This run uses the IHP SG13G2 PDK with a modified .lib file. The gates' delay, capacitance and power values were changed, so the results differ from those of the original IHP SG13G2. The other PDK files (.lef, .gds, wire RC) are unchanged.

===== src/rtl/coin_sense_front_if.sv =====
// coin_sense_front_if
//   Bundles the raw coin-slot sensor lines and the cleaned coin/reject
//   outputs of the coin sensing front end.
//   nickel_raw : raw 5c sensor, 1 = coin present
//   dime_raw   : raw 10c sensor, 1 = coin present
//   coin       : one-cycle coin code (01 = 5c, 10 = 10c, 00 = idle)
//   reject     : one-cycle pulse, coin dropped because the queue was full
//   master : the side that owns the sensors and consumes coin/reject
//   slave  : the coin_sense_front block
interface coin_sense_front_if;
    logic       nickel_raw;
    logic       dime_raw;
    logic [1:0] coin;
    logic       reject;

    modport master (output nickel_raw, output dime_raw, input coin, input reject);
    modport slave  (input nickel_raw, input dime_raw, output coin, output reject);
endinterface


===== src/rtl/coin_sense_front.sv =====
// coin_sense_front
//   Turns two bouncy coin-slot sensors into clean one-cycle coin codes for
//   the vending FSM: 2-flop synchroniser, per-channel debounce, rising-edge
//   event, 2-entry coin queue, and an output stage that always leaves at
//   least one idle cycle between coin pulses.
//   clock : system clock, rising edge
//   reset : asynchronous active-low reset
//   bus   : coin_sense_front_if.slave (nickel_raw, dime_raw in; coin, reject out)
module coin_sense_front #(
    parameter int unsigned DEBOUNCE_CYCLES = 4,
    parameter int unsigned CNT_W           = 8
) (
    input  logic                clock,
    input  logic                reset,
    coin_sense_front_if.slave   bus
);

    localparam logic [CNT_W-1:0] CNT_LAST = CNT_W'(DEBOUNCE_CYCLES - 1);

    localparam logic [1:0] CODE_NICKEL = 2'b01;
    localparam logic [1:0] CODE_DIME   = 2'b10;

    // Channel index: bit 0 = nickel, bit 1 = dime.
    logic [1:0]       sync1;
    logic [1:0]       sync2;
    logic [1:0]       stable;
    logic [1:0]       rise;
    logic [CNT_W-1:0] cnt [2];

    // Synchroniser, debounce and edge flag.
    // Stable levels reset to 1 so a sensor held high through reset is not
    // mistaken for a fresh coin.
    // NOTE: sequential state uses non-blocking assignments so every flop
    // samples the pre-edge value of its neighbours.
    always_ff @(posedge clock or negedge reset) begin
        if (!reset) begin
            sync1  <= '0;
            sync2  <= '0;
            stable <= '1;
            rise   <= '0;
            for (int i = 0; i < 2; i++) cnt[i] <= '0;
        end else begin
            sync1 <= {bus.dime_raw, bus.nickel_raw};
            sync2 <= sync1;
            rise  <= '0;
            for (int i = 0; i < 2; i++) begin
                if (sync2[i] == stable[i]) begin
                    cnt[i] <= '0;
                end else if (cnt[i] == CNT_LAST) begin
                    stable[i] <= sync2[i];
                    cnt[i]    <= '0;
                    // Only a 0->1 flip of the accepted level is a coin.
                    rise[i]   <= sync2[i];
                end else begin
                    cnt[i] <= cnt[i] + 1'b1;
                end
            end
        end
    end

    // Coin queue: 2 entries, 1-bit pointers plus an occupancy count.
    logic [1:0] mem [2];
    logic       wr_ptr;
    logic       rd_ptr;
    logic [1:0] count;
    logic       gap;

    logic       pop;
    logic [1:0] count_after_pop;
    logic [1:0] count_mid;
    logic       acc_dime;
    logic       acc_nickel;
    logic       drop;

    // The pop is taken first so a full queue can accept a push on the same
    // edge; the dime is then offered before the nickel.
    // NOTE: every always_comb output gets a default first so no path leaves
    // it unassigned and infers a latch.
    always_comb begin
        pop             = 1'b0;
        count_after_pop = count;
        acc_dime        = 1'b0;
        acc_nickel      = 1'b0;
        count_mid       = count;
        drop            = 1'b0;

        pop             = !gap && (count != 2'd0);
        count_after_pop = count - {1'b0, pop};
        acc_dime        = rise[1] && (count_after_pop != 2'd2);
        count_mid       = count_after_pop + {1'b0, acc_dime};
        acc_nickel      = rise[0] && (count_mid != 2'd2);
        drop            = (rise[1] && !acc_dime) || (rise[0] && !acc_nickel);
    end

    // NOTE: queue storage carries no reset; the occupancy count guards every
    // read, so stale contents are never observed.
    always_ff @(posedge clock) begin
        if (acc_dime)   mem[wr_ptr] <= CODE_DIME;
        if (acc_nickel) mem[wr_ptr ^ acc_dime] <= CODE_NICKEL;
    end

    always_ff @(posedge clock or negedge reset) begin
        if (!reset) begin
            wr_ptr     <= 1'b0;
            rd_ptr     <= 1'b0;
            count      <= 2'd0;
            gap        <= 1'b0;
            bus.coin   <= 2'b00;
            bus.reject <= 1'b0;
        end else begin
            wr_ptr     <= wr_ptr ^ acc_dime ^ acc_nickel;
            count      <= count_mid + {1'b0, acc_nickel};
            bus.reject <= drop;
            // A delivered coin is always followed by an idle cycle, which
            // covers the vending FSM's dispense cycle.
            if (pop) begin
                bus.coin <= mem[rd_ptr];
                rd_ptr   <= ~rd_ptr;
                gap      <= 1'b1;
            end else begin
                bus.coin <= 2'b00;
                gap      <= 1'b0;
            end
        end
    end

endmodule


===== src/flat_wrapper.sv =====
// flat-port wrapper written by rule: the top's interface ports become plain ports
module coin_sense_front_flat 
#(
    parameter int unsigned DEBOUNCE_CYCLES = 4,
    parameter int unsigned CNT_W           = 8
)
  (clock, reset, bus_nickel_raw, bus_dime_raw, bus_coin, bus_reject);
  coin_sense_front_if bus_i ();
  input  logic clock;
  input  logic reset;
  input wire logic [$bits(bus_i.nickel_raw)-1:0] bus_nickel_raw;
  input wire logic [$bits(bus_i.dime_raw)-1:0] bus_dime_raw;
  output wire logic [$bits(bus_i.coin)-1:0] bus_coin;
  output wire logic [$bits(bus_i.reject)-1:0] bus_reject;
  assign bus_i.nickel_raw = bus_nickel_raw;
  assign bus_i.dime_raw = bus_dime_raw;
  assign bus_coin = bus_i.coin;
  assign bus_reject = bus_i.reject;
  coin_sense_front #(.DEBOUNCE_CYCLES(DEBOUNCE_CYCLES), .CNT_W(CNT_W)) u_core (.clock(clock), .reset(reset), .bus(bus_i));
endmodule

===== config.mk =====
export PLATFORM = ihp-sg13g2
export DESIGN_NAME = coin_sense_front_flat
export DESIGN_NICKNAME = d
export VERILOG_FILES = /design/src/rtl/coin_sense_front_if.sv /design/src/rtl/coin_sense_front.sv /design/src/flat_wrapper.sv
export SDC_FILE = /design/constraint.sdc
export NUM_CORES = 1
export LEC_CHECK = 0
export BUFFER_PORTS_ARGS = -buffer_cell sg13g2_buf_2
export CAP_MARGIN = 20
export CELL_PAD_IN_SITES_DETAIL_PLACEMENT = 1
export CELL_PAD_IN_SITES_GLOBAL_PLACEMENT = 2
export CORE_MARGIN = 20
export CORE_UTILIZATION = 42
export DETAILED_ROUTE_END_ITERATION = 12
export GPL_TIMING_DRIVEN = 0
export LIB_FILES = /design/modified/sg13g2_stdcell_typ_1p20V_25C.lib
export PLACE_DENSITY_LB_ADDON = 0.3
export RECOVER_POWER = 50
export SYNTH_ARGS = -nofsm -noshare
export SYNTH_HDL_FRONTEND = slang
export SYNTH_SLANG_ARGS = --single-unit
export TNS_END_PERCENT = 1

===== constraint.sdc =====
create_clock -name clock -period 0.8 [get_ports clock]
set_input_delay 0.08 -clock clock [delete_from_list [all_inputs] [get_ports clock]]
set_output_delay 0.08 -clock clock [all_outputs]
set_load 0.02 [all_outputs]

===== ihp-sg13g2_excerpts/config.mk =====
# Excerpt of ihp-sg13g2/config.mk
# The design's config.mk overrides what is set with ?=.
export DONT_USE_CELLS += \
sg13g2_lgcp_1 \
sg13g2_sighold \
sg13g2_slgcp_1 \
sg13g2_dfrbp_2
export MIN_ROUTING_LAYER    ?= Metal2
export MAX_ROUTING_LAYER    ?= Metal5

===== ihp-sg13g2_excerpts/tech.lef =====
# Excerpt of ihp-sg13g2/lef/sg13g2_tech.lef
LAYER Metal1
  TYPE ROUTING ;
  DIRECTION HORIZONTAL ;
  PITCH 0.42 ;
  WIDTH 0.16 ;
END Metal1
LAYER Metal2
  TYPE ROUTING ;
  DIRECTION VERTICAL ;
  PITCH 0.48 ;
  WIDTH 0.20 ;
END Metal2
LAYER Metal3
  TYPE ROUTING ;
  DIRECTION HORIZONTAL ;
  PITCH 0.42 ;
  WIDTH 0.20 ;
END Metal3
LAYER Metal4
  TYPE ROUTING ;
  DIRECTION VERTICAL ;
  PITCH 0.48 ;
  WIDTH 0.20 ;
END Metal4
LAYER Metal5
  TYPE ROUTING ;
  DIRECTION HORIZONTAL ;
  PITCH 0.42 ;
  WIDTH 0.20 ;
END Metal5
# Excerpt of ihp-sg13g2/lef/sg13g2_stdcell.lef
SITE CoreSite
  CLASS CORE ;
  SIZE 0.48 BY 3.78 ;
END CoreSite

===== ihp-sg13g2_excerpts/setRC.tcl =====
# Excerpt of ihp-sg13g2/setRC.tcl
# kohm/um and pF/um, for estimates until the routed wires are extracted.
set_layer_rc -layer Metal2 -resistance 2.53519E-03 -capacitance 1.69121E-04
set_layer_rc -layer Metal3 -resistance 1.54329E-03 -capacitance 1.82832E-04
set_layer_rc -layer Metal4 -resistance 6.31424E-04 -capacitance 1.66454E-04
set_layer_rc -layer Metal5 -resistance 6.84051E-04 -capacitance 8.57431E-05
set_wire_rc -signal -resistance 2.07259E-03 -capacitance 1.73072E-04
set_wire_rc -clock -resistance 2.48603E-03 -capacitance 1.44812E-04

===== ihp-sg13g2_excerpts/modified/cells.lib =====
/* modified .lib: these are not the original PDK's values */
/* An excerpt, not the whole library; the values are the modified ones that the flow read. It holds,
   for a selection of cell families, the type with the most instances after synthesis. Some cells of
   the worst setup path after synthesis are included. Some of that path's arcs have their delay
   table, with only the index points near the path's slews and loads. Of an arc's conditions, only
   those that set its delay on the path are kept. The other tables are samples, cut to their first
   index points. Everything else is left out. */
/* /design/modified/sg13g2_stdcell_typ_1p20V_25C.lib (modified) */
library (sg13g2_stdcell_typ_1p20V_25C) {
  delay_model : table_lookup;
  capacitive_load_unit (1,pf);
  leakage_power_unit : "1pW";
  time_unit : "1ns";
  voltage_unit : "1V";
  nom_voltage : 1.2;
  power_lut_template (POWER_7x7ds1) {
    variable_1 : input_transition_time;
    variable_2 : total_output_net_capacitance;
  }
  lu_table_template (TIMING_DELAY_7x7ds1) {
    variable_1 : input_net_transition;
    variable_2 : total_output_net_capacitance;
  }
  power_lut_template (passive_POWER_7x1ds1) {
    variable_1 : input_transition_time;
  }
  cell (sg13g2_a21o_1) {
    area : 12.7008;
    pin (X) {
      direction : "output";
      function : "((A1*A2)+B1)";
      max_capacitance : 0.3;
      timing () {
        related_pin : "A1";
        timing_sense : positive_unate;
        timing_type : combinational;
        when : "!B1";
        cell_rise (TIMING_DELAY_7x7ds1) {
          index_1 ("0.0186, 0.0966");
          index_2 ("0.001, 0.0234, 0.039");
          values ( \
            "0.0767303, 0.143887, 0.185699", \
            "0.110811, 0.178086, 0.219878" \
          );
        }
      }
      timing () {
        related_pin : "A2";
        timing_sense : positive_unate;
        timing_type : combinational;
        when : "!B1";
        cell_fall (TIMING_DELAY_7x7ds1) {
          index_1 ("0.0186, 0.0966, 0.174");
          index_2 ("0.001, 0.0234, 0.039");
          values ( \
            "0.0955253, 0.156781, 0.191152", \
            "0.125214, 0.187095, 0.221407", \
            "0.145875, 0.209064, 0.243658" \
          );
        }
      }
    }
    pin (A1) {
      direction : "input";
      capacitance : 0.00317957;
      rise_capacitance : 0.00317068;
      fall_capacitance : 0.00318847;
    }
    pin (A2) {
      direction : "input";
      capacitance : 0.00328459;
      rise_capacitance : 0.00333613;
      fall_capacitance : 0.00323304;
    }
    pin (B1) {
      direction : "input";
      capacitance : 0.00307901;
      rise_capacitance : 0.00315427;
      fall_capacitance : 0.00300375;
    }
  }
  cell (sg13g2_a21oi_1) {
    area : 9.072;
    cell_leakage_power : 74.41;
    pin (Y) {
      direction : "output";
      function : "!((A1*A2)+B1)";
      max_capacitance : 0.3;
    }
    pin (A1) {
      direction : "input";
      capacitance : 0.00352629;
      rise_capacitance : 0.00349353;
      fall_capacitance : 0.00355905;
    }
    pin (A2) {
      direction : "input";
      capacitance : 0.0035679;
      rise_capacitance : 0.00362211;
      fall_capacitance : 0.0035137;
    }
    pin (B1) {
      direction : "input";
      capacitance : 0.0033676;
      rise_capacitance : 0.0034501;
      fall_capacitance : 0.00328511;
    }
  }
  cell (sg13g2_and4_1) {
    area : 14.5152;
    cell_leakage_power : 115.451;
    pin (X) {
      direction : "output";
      function : "(A*B*C*D)";
      max_capacitance : 0.3;
      timing () {
        related_pin : "A";
        timing_sense : positive_unate;
        timing_type : combinational;
        cell_rise (TIMING_DELAY_7x7ds1) {
          index_1 ("0.0186, 0.0966");
          index_2 ("0.001, 0.0234");
          values ( \
            "0.0739589, 0.127823", \
            "0.093509, 0.147818" \
          );
        }
      }
    }
    pin (A) {
      direction : "input";
      capacitance : 0.0021091;
      rise_capacitance : 0.0020972;
      fall_capacitance : 0.00212099;
    }
    pin (B) {
      direction : "input";
      capacitance : 0.00222125;
      rise_capacitance : 0.00225193;
      fall_capacitance : 0.00219057;
    }
    pin (C) {
      direction : "input";
      capacitance : 0.00221716;
      rise_capacitance : 0.00225612;
      fall_capacitance : 0.00217819;
    }
    pin (D) {
      direction : "input";
      capacitance : 0.00222424;
      rise_capacitance : 0.00227161;
      fall_capacitance : 0.00217687;
    }
  }
  cell (sg13g2_buf_8) {
    area : 23.5872;
    cell_leakage_power : 443.322;
    pin (X) {
      direction : "output";
      function : "A";
      max_capacitance : 2.4;
      timing () {
        related_pin : "A";
        timing_sense : positive_unate;
        timing_type : combinational;
        cell_rise (TIMING_DELAY_7x7ds1) {
          index_1 ("0.0186, 0.0966, 0.174");
          index_2 ("0.001, 0.1872");
          values ( \
            "0.0402267, 0.0926719", \
            "0.0674485, 0.12074", \
            "0.0851587, 0.139864" \
          );
        }
      }
    }
    pin (A) {
      direction : "input";
      capacitance : 0.00865144;
      rise_capacitance : 0.00879594;
      fall_capacitance : 0.00850695;
    }
  }
  cell (sg13g2_dfrbpq_1) {
    area : 48.9888;
    cell_leakage_power : 393.097;
    pin (Q) {
      direction : "output";
      function : "IQ";
      max_capacitance : 0.3;
      timing () {
        related_pin : "CLK";
        timing_sense : non_unate;
        timing_type : rising_edge;
        cell_rise (TIMING_DELAY_7x7ds1) {
          index_1 ("0.0186, 0.0966, 0.174");
          index_2 ("0.001, 0.0234");
          values ( \
            "0.135991, 0.192754", \
            "0.168678, 0.225941", \
            "0.19101, 0.248168" \
          );
        }
      }
    }
    pin (CLK) {
      direction : "input";
      capacitance : 0.00335131;
      rise_capacitance : 0.00359291;
      fall_capacitance : 0.00306944;
      internal_power () {
        rise_power (passive_POWER_7x1ds1) {
          index_1 ("0.0186, 0.0966, 0.174");
          values ( \
            "0.00894791, 0.00863501, 0.00865639" \
          );
        }
      }
    }
    pin (D) {
      direction : "input";
      capacitance : 0.00171774;
      rise_capacitance : 0.00170553;
      fall_capacitance : 0.00172996;
    }
    pin (RESET_B) {
      direction : "input";
      capacitance : 0.00615486;
      rise_capacitance : 0.00616687;
      fall_capacitance : 0.00614484;
    }
    ff (IQ,IQN) {
      clear : "RESET_B'";
      clocked_on : "CLK";
      next_state : "D";
    }
  }
  cell (sg13g2_inv_1) {
    area : 5.4432;
    cell_leakage_power : 81.9042;
    pin (Y) {
      direction : "output";
      function : "!(A)";
      max_capacitance : 0.3;
      timing () {
        related_pin : "A";
        timing_sense : negative_unate;
        timing_type : combinational;
        cell_rise (TIMING_DELAY_7x7ds1) {
          index_1 ("0.0186, 0.0966");
          index_2 ("0.001, 0.0234, 0.039");
          values ( \
            "0.0154235, 0.0636727, 0.0961028", \
            "0.0298751, 0.0955342, 0.129256" \
          );
        }
      }
    }
    pin (A) {
      direction : "input";
      capacitance : 0.00344094;
      rise_capacitance : 0.00350304;
      fall_capacitance : 0.00337885;
    }
  }
  cell (sg13g2_mux2_1) {
    area : 18.144;
    cell_leakage_power : 219.242;
    pin (X) {
      direction : "output";
      function : "(!S*A0)+(S*A1)";
      max_capacitance : 0.3;
      timing () {
        related_pin : "A0";
        timing_sense : positive_unate;
        timing_type : combinational;
        cell_rise (TIMING_DELAY_7x7ds1) {
          index_1 ("0.0186, 0.0966, 0.174");
          index_2 ("0.001, 0.0234");
          values ( \
            "0.0505456, 0.0957274", \
            "0.0732667, 0.118661", \
            "0.0887282, 0.134694" \
          );
        }
      }
    }
    pin (A0) {
      direction : "input";
      capacitance : 0.00261372;
      rise_capacitance : 0.00265363;
      fall_capacitance : 0.0025738;
    }
    pin (A1) {
      direction : "input";
      capacitance : 0.00271153;
      rise_capacitance : 0.00275129;
      fall_capacitance : 0.00267178;
    }
    pin (S) {
      direction : "input";
      capacitance : 0.00474729;
      rise_capacitance : 0.00479079;
      fall_capacitance : 0.00470379;
    }
  }
  cell (sg13g2_nand2_1) {
    area : 7.2576;
    cell_leakage_power : 86.9328;
    pin (Y) {
      direction : "output";
      function : "!(A*B)";
      max_capacitance : 0.3;
    }
    pin (A) {
      direction : "input";
      capacitance : 0.00277049;
      rise_capacitance : 0.00281053;
      fall_capacitance : 0.00273045;
    }
    pin (B) {
      direction : "input";
      capacitance : 0.002859;
      rise_capacitance : 0.00297219;
      fall_capacitance : 0.00274579;
    }
  }
  cell (sg13g2_nand2b_2) {
    area : 14.5152;
    pin (Y) {
      direction : "output";
      function : "!(!A_N*B)";
      max_capacitance : 0.6;
      timing () {
        related_pin : "A_N";
        timing_sense : positive_unate;
        timing_type : combinational;
        cell_rise (TIMING_DELAY_7x7ds1) {
          index_1 ("0.0186, 0.0966");
          index_2 ("0.001, 0.0468");
          values ( \
            "0.0353082, 0.0708396", \
            "0.0558033, 0.0916614" \
          );
        }
      }
    }
    pin (A_N) {
      direction : "input";
      capacitance : 0.00211169;
      rise_capacitance : 0.00214281;
      fall_capacitance : 0.00208059;
    }
    pin (B) {
      direction : "input";
      capacitance : 0.00539103;
      rise_capacitance : 0.00548004;
      fall_capacitance : 0.00530202;
    }
  }
  cell (sg13g2_nand4_1) {
    area : 10.8864;
    pin (Y) {
      direction : "output";
      function : "!(A*B*C*D)";
      max_capacitance : 0.3;
      timing () {
        related_pin : "B";
        timing_sense : negative_unate;
        timing_type : combinational;
        cell_fall (TIMING_DELAY_7x7ds1) {
          index_1 ("0.0186, 0.0966");
          index_2 ("0.001, 0.0234");
          values ( \
            "0.0370361, 0.129583", \
            "0.0504943, 0.146237" \
          );
        }
      }
    }
    pin (A) {
      direction : "input";
      capacitance : 0.00275619;
      rise_capacitance : 0.00278637;
      fall_capacitance : 0.002726;
    }
    pin (B) {
      direction : "input";
      capacitance : 0.00288993;
      rise_capacitance : 0.0029827;
      fall_capacitance : 0.00279714;
    }
    pin (C) {
      direction : "input";
      capacitance : 0.00290791;
      rise_capacitance : 0.00301288;
      fall_capacitance : 0.00280293;
    }
    pin (D) {
      direction : "input";
      capacitance : 0.00287937;
      rise_capacitance : 0.00299642;
      fall_capacitance : 0.00276232;
    }
  }
  cell (sg13g2_nor2_1) {
    area : 7.2576;
    cell_leakage_power : 107.801;
    pin (Y) {
      direction : "output";
      function : "!(A+B)";
      max_capacitance : 0.3;
      timing () {
        related_pin : "A";
        timing_sense : negative_unate;
        timing_type : combinational;
        cell_rise (TIMING_DELAY_7x7ds1) {
          index_1 ("0.0186, 0.0966");
          index_2 ("0.001, 0.0234");
          values ( \
            "0.0230713, 0.0951044", \
            "0.0360858, 0.112222" \
          );
        }
      }
      internal_power () {
        related_pin : "B";
        rise_power (POWER_7x7ds1) {
          index_1 ("0.0186, 0.0966, 0.174");
          index_2 ("0.001, 0.0234, 0.039");
          values ( \
            "0.00111646, 0.00132528, 0.00132653", \
            "0.00107476, 0.00119868, 0.00121643", \
            "0.00115178, 0.00118762, 0.00119714" \
          );
        }
      }
    }
    pin (A) {
      direction : "input";
      capacitance : 0.00294946;
      rise_capacitance : 0.00292181;
      fall_capacitance : 0.0029771;
    }
    pin (B) {
      direction : "input";
      capacitance : 0.00283149;
      rise_capacitance : 0.00290299;
      fall_capacitance : 0.00275998;
    }
  }
  cell (sg13g2_o21ai_1) {
    area : 9.072;
    cell_leakage_power : 131.706;
    pin (Y) {
      direction : "output";
      function : "!((A1+A2)*B1)";
      max_capacitance : 0.3;
      timing () {
        related_pin : "A1";
        timing_sense : negative_unate;
        timing_type : combinational;
        cell_rise (TIMING_DELAY_7x7ds1) {
          index_1 ("0.0186, 0.0966, 0.174");
          index_2 ("0.001, 0.0234");
          values ( \
            "0.0347576, 0.116286", \
            "0.0495811, 0.133137", \
            "0.0592197, 0.147558" \
          );
        }
      }
    }
    pin (A1) {
      direction : "input";
      capacitance : 0.00384357;
      rise_capacitance : 0.00394917;
      fall_capacitance : 0.00373797;
    }
    pin (A2) {
      direction : "input";
      capacitance : 0.00380828;
      rise_capacitance : 0.0040214;
      fall_capacitance : 0.00359517;
    }
    pin (B1) {
      direction : "input";
      capacitance : 0.00365898;
      rise_capacitance : 0.00376157;
      fall_capacitance : 0.00355639;
    }
  }
  cell (sg13g2_or2_2) {
    area : 10.8864;
    cell_leakage_power : 191.656;
    pin (X) {
      direction : "output";
      function : "(A+B)";
      max_capacitance : 0.6;
      timing () {
        related_pin : "A";
        timing_sense : positive_unate;
        timing_type : combinational;
        cell_rise (TIMING_DELAY_7x7ds1) {
          index_1 ("0.0186, 0.0966, 0.174");
          index_2 ("0.001, 0.0468, 0.078");
          values ( \
            "0.0479357, 0.0994946, 0.130926", \
            "0.0778478, 0.12996, 0.161379", \
            "0.0982814, 0.151937, 0.183303" \
          );
        }
      }
    }
    pin (A) {
      direction : "input";
      capacitance : 0.00250521;
      rise_capacitance : 0.00249326;
      fall_capacitance : 0.00251718;
    }
    pin (B) {
      direction : "input";
      capacitance : 0.0023293;
      rise_capacitance : 0.00238275;
      fall_capacitance : 0.00227584;
    }
  }
  cell (sg13g2_tiehi) {
    area : 7.2576;
    cell_leakage_power : 64.4534;
    pin (L_HI) {
      direction : "output";
      function : "1";
    }
  }
  cell (sg13g2_xor2_1) {
    area : 14.5152;
    cell_leakage_power : 151.55;
    pin (X) {
      direction : "output";
      function : "(A^B)";
      max_capacitance : 0.3;
      timing () {
        related_pin : "A";
        timing_sense : non_unate;
        timing_type : combinational;
        cell_rise (TIMING_DELAY_7x7ds1) {
          index_1 ("0.0186, 0.0966, 0.174");
          index_2 ("0.001, 0.0234");
          values ( \
            "0.0422829, 0.13728", \
            "0.0628845, 0.161112", \
            "0.075492, 0.181174" \
          );
        }
      }
      internal_power () {
        related_pin : "B";
        rise_power (POWER_7x7ds1) {
          index_1 ("0.0186, 0.0966");
          index_2 ("0.001, 0.0234, 0.039");
          values ( \
            "0.0066794, 0.00628583, 0.00608235", \
            "0.00602436, 0.00597218, 0.00584071" \
          );
        }
      }
    }
    pin (A) {
      direction : "input";
      capacitance : 0.00540055;
      rise_capacitance : 0.00546483;
      fall_capacitance : 0.00533627;
    }
    pin (B) {
      direction : "input";
      capacitance : 0.00482747;
      rise_capacitance : 0.00490376;
      fall_capacitance : 0.00475118;
    }
  }
}

(results with the modified .lib)
Use of the excerpt's cells after synthesis.
Cells by type: dfrbpq_1 (count 36, area of all instances 1763.6 sq um); nor2_1 (count 23, area of all instances 166.9 sq um); nand2_1 (count 13, area of all instances 94.3 sq um); xor2_1 (count 11, area of all instances 159.7 sq um); inv_1 (count 10, area of all instances 54.4 sq um); a21oi_1 (count 9, area of all instances 81.6 sq um); o21ai_1 (count 5, area of all instances 45.4 sq um); buf_8 (count 4, area of all instances 94.3 sq um); a21o_1 (count 4, area of all instances 50.8 sq um); nand4_1 (count 4, area of all instances 43.5 sq um); mux2_1 (count 3, area of all instances 54.4 sq um); and4_1 (count 2, area of all instances 29.0 sq um); nand2b_2 (count 1, area of all instances 14.5 sq um); or2_2 (count 1, area of all instances 10.9 sq um); tiehi (count 1, area of all instances 7.3 sq um); types not in the excerpt (11) (count 32, area of all instances 359.2 sq um); all cells (count 159, area of all instances 3030.0 sq um).

Cell delays on the worst setup path before layout. Ideal clock, no wire load.

Kind: flip-flop to flip-flop. Launch clock arrival: 0.0000 ns.

Arcs: dfrbpq_1 (arc CLK->Q, edge in and out rise->rise, slew at the input 0.0000 ns, output load 0.0113 pF, arc delay 0.1542 ns); buf_8 (arc A->X, edge in and out rise->rise, slew at the input 0.0493 ns, output load 0.0312 pF, arc delay 0.0595 ns); nand2b_2 (arc A_N->Y, edge in and out rise->rise, slew at the input 0.0218 ns, output load 0.0069 pF, arc delay 0.0408 ns); a21o_1 (arc A1->X, edge in and out rise->rise, slew at the input 0.0168 ns, output load 0.0060 pF, arc delay 0.0908 ns); nand4_1 (arc B->Y, edge in and out rise->fall, slew at the input 0.0377 ns, output load 0.0068 pF, arc delay 0.0643 ns); a21o_1 (arc A2->X, edge in and out fall->fall, slew at the input 0.0624 ns, output load 0.0017 pF, arc delay 0.1142 ns).

Arrival time: 0.5238 ns. Data required time: 0.6966 ns. Slack: 0.1728 ns.

(results with the modified .lib)
==> results_tabular.tex <==
\begin{tabular}{lr}
\hline
Metric & Value \\
\hline
\multicolumn{2}{l}{\textbf{Status}} \\
Outcome & completed \\
\multicolumn{2}{l}{\textbf{Clocking}} \\
Clock tree buffer depth & 2 \\
Number of sinks on the clock net & 36 \\
Clock root buffer & sg13g2\_buf\_4 \\
CTS tree & done \\
Total setup buffers inserted after CTS & 0 \\
Total number of H-tree levels & 3 \\
Total CTS buffers & 9 \\
Clock insertion delay at the later pin of the skew report & 0.15 ns \\
Clock transition time at the flip-flop clock pins of the worst setup and hold paths & 0.03 ns \\
\multicolumn{2}{l}{\textbf{Synth}} \\
Most repeated cell in the gate-level netlist after synthesis & sg13g2\_dfrbpq\_1 \\
Number of library cell types mapped by synthesis & 26 \\
Number of flip-flops and latches in the synthesized netlist & 36 \\
Warning count from the yosys run & 1 \\
Cell area after synthesis & 3030 um\^{}2 \\
Share of the synthesized area in the top cell type & 0.582 \\
Share of synthesized area occupied by flip-flops and latches & 0.582 \\
Most instantiated flip-flop cell in the synthesis netlist & sg13g2\_dfrbpq\_1 \\
Cell count after synthesis & 159 \\
Cell type with the largest total area after synthesis & sg13g2\_dfrbpq\_1 \\
Syn\_area\_per\_cell & 19.1 um\^{}2 \\
Most numerous cell types in the synthesized netlist & 36 x sg13g2\_dfrbpq\_1, 23 x sg13g2\_nor2\_1, 13 x sg13g2\_nand2\_1, 11 x sg13g2\_xor2\_1, 10 x sg13g2\_inv\_1 \\
Dominant cells by area after synthesis & sg13g2\_dfrbpq\_1 58\%, sg13g2\_nor2\_1 5.5\%, sg13g2\_xor2\_1 5.3\% \\
\multicolumn{2}{l}{\textbf{Power}} \\
Peak VDD IR & 5.97 mV \\
Part of the power in registers & 0.642 \\
Portion of total power attributed to the clock network & 0.225 \\
Power density over the cells & 1130 nW/um\^{}2 \\
Leak & 0.220 uW \\
Switching power summed over all nets & 894 uW \\
Power share of the combinational group & 0.133 \\
Internal & 2920 uW \\
Fraction of power spent switching nets & 0.234 \\
Post-layout total power & 3820 uW \\
\multicolumn{2}{l}{\textbf{Cells and area}} \\
Area delta synth->final & 11.2\% \\
Final Instance Area & 3370 um\^{}2 \\
Inserted Diodes & 0 \\
Final cell utilization of the core & 0.502 \\
Layout cell share with drive strength beyond 1 & 0.124 \\
Fin nets & between 150 and 200 \\
\multicolumn{2}{l}{\textbf{Setup path}} \\
Slowest stage cell on the critical path & sg13g2\_dfrbpq\_1 \\
Crit path cell chain & buf\_8 -> buf\_2 -> nor2b\_1 -> o21ai\_1 -> a221oi\_1 -> xnor2\_1 \\
Required time of the critical path & 0.84 ns \\
CP peak stage delay & 0.17 ns \\
Worst setup SP type & flop \\
Endpoint type of the worst setup path & flop \\
Max FO, Critical Path & 8 \\
Arrival time of data at the critical path endpoint & 0.80 ns \\
Crit Path Class & flop to flop \\
\multicolumn{2}{l}{\textbf{Timing}} \\
Least-Margin Pin Slew & about 0.25 ns \\
Share of the clock period used by the worst path & 0.946 \\
Worst clock skew on the final layout & 0.00366 ns \\
Hold\_ws & roughly 0.17 ns \\
Achievable Freq & 1320 MHz \\
Slew headroom & 0.902 \\
Fin crit period & 0.756 ns \\
Number of failing hold endpoints at the final stage & 0 \\
Number of max-fanout violations in the final report & 0 \\
Unrepaired setup endpoints after global routing & true \\
Max Transition Viols Final & 0 \\
Final setup violating endpoints & 0 \\
\multicolumn{2}{l}{\textbf{Floorplan}} \\
Initial standard-cell utilization of the core & 0.452 \\
Floorplan core area & 6710 um\^{}2 \\
Top Ports & 7 \\
Well tap count & 0 \\
Die X & 125 um \\
Number of cell rows & 21 \\
Die Y & $\sim$120 um \\
Full die area & 15600 um\^{}2 \\
\multicolumn{2}{l}{\textbf{Placed design}} \\
Last weighted congestion value of the routability-driven placer & 0.476 \\
Post-DP Area & $\sim$3200 um\^{}2 \\
Number of buffers added on ports & 6 \\
Total half-perimeter wirelength after legalization and detailed placement & 3.26 mm \\
\multicolumn{2}{l}{\textbf{GRT}} \\
Number of antenna violations at the first check in global routing & 0 \\
Aggregate global routing overflow & 0 \\
Maximum number of pins on one net before global-route repair & 9 \\
Total global-route track usage & 0.0423 \\
Via count of the first global-routing pass & approximately 1.2k \\
First-pass GRT wire length & 7.41 mm \\
\multicolumn{2}{l}{\textbf{Detailed routing}} \\
ANT nets after route & 0 \\
Wirelength, routed & between 4 and 5 mm \\
Number of design-rule violations left by the first detailed-router iteration & 54 \\
Router iterations before antenna repair & 4 \\
Average vias per placed instance & 5.84 \\
Final routed DRC violation total & 0 \\
WL per Instance & 22.7 um \\
Total number of vias & $\sim$1.1k \\
\multicolumn{2}{l}{\textbf{Min path}} \\
Worst Hold Class & flop to flop \\
\multicolumn{2}{l}{\textbf{Flow run}} \\
Number of maximum-capacitance violations & 0 \\
\hline
\end{tabular}
## power groups by stage
stage | Clock (uW) | Combinational, uW | Sequential [uW]
2_1_floorplan | 0 | 360 | 2430
3_3_place_gp | 0 | 462 | 2460
3_5_place_dp | 0 | 505 | 2470
4_1_cts | 911 | 517 | 2450
5_1_grt | 983 | 576 | 2480
6_report | 859 | 506 | 2450
## cells by family after synthesis
logic type | share of synthesized area
and+or+nand+nor | 0.190
xor gates and xnor gates | 0.0862
buffers and inverters | 0.0491
DFF | 0.582
other | 0.00240
muxes | 0.0180
AOI/OAI and AO/OA | 0.0718
## final timing paths
kind,slack [ns],from,end,depth (start not counted)
max reg2reg,0.04,u_core.gap,u_core.wr_ptr,6
min,0.17,u_core.sync1[1],u_core.sync2[1],0
min in group asynchronous,0.19,reset,u_core.rd_ptr,2
max in group asynchronous,0.29,reset,u_core.cnt[13],4
max,0.04,u_core.gap,u_core.wr_ptr,6
min reg2reg,0.17,u_core.sync1[1],u_core.sync2[1],0
## worst max-delay path: cells and delay by family (launching register included)
kind / cells / cell delay [ns]
AOI/OAI and AO/OA: 2 / 0.19
xor gates and xnor gates: 1 / 0.09
buffers and inverters: 2 / 0.14
DFF: 1 / 0.17
and+or+nand+nor: 1 / 0.06
## layout make-up
cell class,instances,area [um^2]
Timing Repair Buffer,18,161
Inverter,10,54.4
Fill cell,438,3340
Buffer,4,94.3
Clock inverter,4,21.8
Clock buffer,9,131
Tie cell,4,29.0
Multi-Input combinational cell,108,1110
Sequential cell,36,1770
## through the flow
| step | setup TNS, ns | setup WS [ns] | std cells |
|---|---|---|---|
| final | 0 | 0.0435 | 193 |
| after detailed placement | -0.00668 | -0.00668 | 178 |
| after CTS | 0 | 0.00249 | 193 |
| after floorplan | 0 | 0.173 | 162 |
| after global placement | 0 | 0.125 | 168 |
| after global routing | -0.0150 | -0.0112 | 193 |
## state kept, by name (all words and copies together), names as in the netlist
| name | cells |
|---|---|
| u_core.bus.coin | 2 |
| u_core.rise | 2 |
| u_core.stable | 2 |
| u_core.sync2 | 2 |
| u_core.cnt | 16 |
| u_core.count | 2 |
| u_core.rd_ptr | 1 |
| u_core.sync1 | 2 |
| u_core.wr_ptr | 1 |
| u_core.bus.reject | 1 |
| u_core.mem | 4 |
| u_core.gap | 1 |
## layer usage
| metal | vias to the layer above | GRT usage | wire length (um) |
|---|---|---|---|
| Metal1 | 620 | - | - |
| Metal2 | 501 | 0.115 | 2520 |
| Metal3 | 6 | 0.0612 | 1800 |
| Metal4 | 0 | 0 | 60 |
| Metal5 | - | 0 | 0 |
## repair_timing
action	4_1_cts	5_1_grt
gates resized for setup	2	4
endpoints found under the setup margin	2	6
hold endpoints to repair	2	0
hold buffers	2	0
pin swaps	0	1
## cell usage in the layout (no fill, tap or decap), drive strengths merged
| cell | instances |
|---|---|
| and4 | 2 |
| a221oi | 2 |
| nand2b | 3 |
| xor2 | 11 |
| a21oi | 9 |
| o21ai | 5 |
| a21o | 4 |
| nor2 | 23 |
| inv | 14 |
| nand4 | 4 |
| nor2b | 5 |
| nand3b | 2 |
| nor4 | 2 |
| dfrbpq | 36 |
| buf | 29 |
| and3 | 2 |
| or2 | 2 |
| mux2 | 3 |
| tiehi | 4 |
| xnor2 | 7 |
| nand2 | 13 |
| nor3 | 2 |
| dlygate4sd3 | 2 |
| a22oi | 1 |
| nand3 | 6 |
Power figures use the tool's default switching activity.
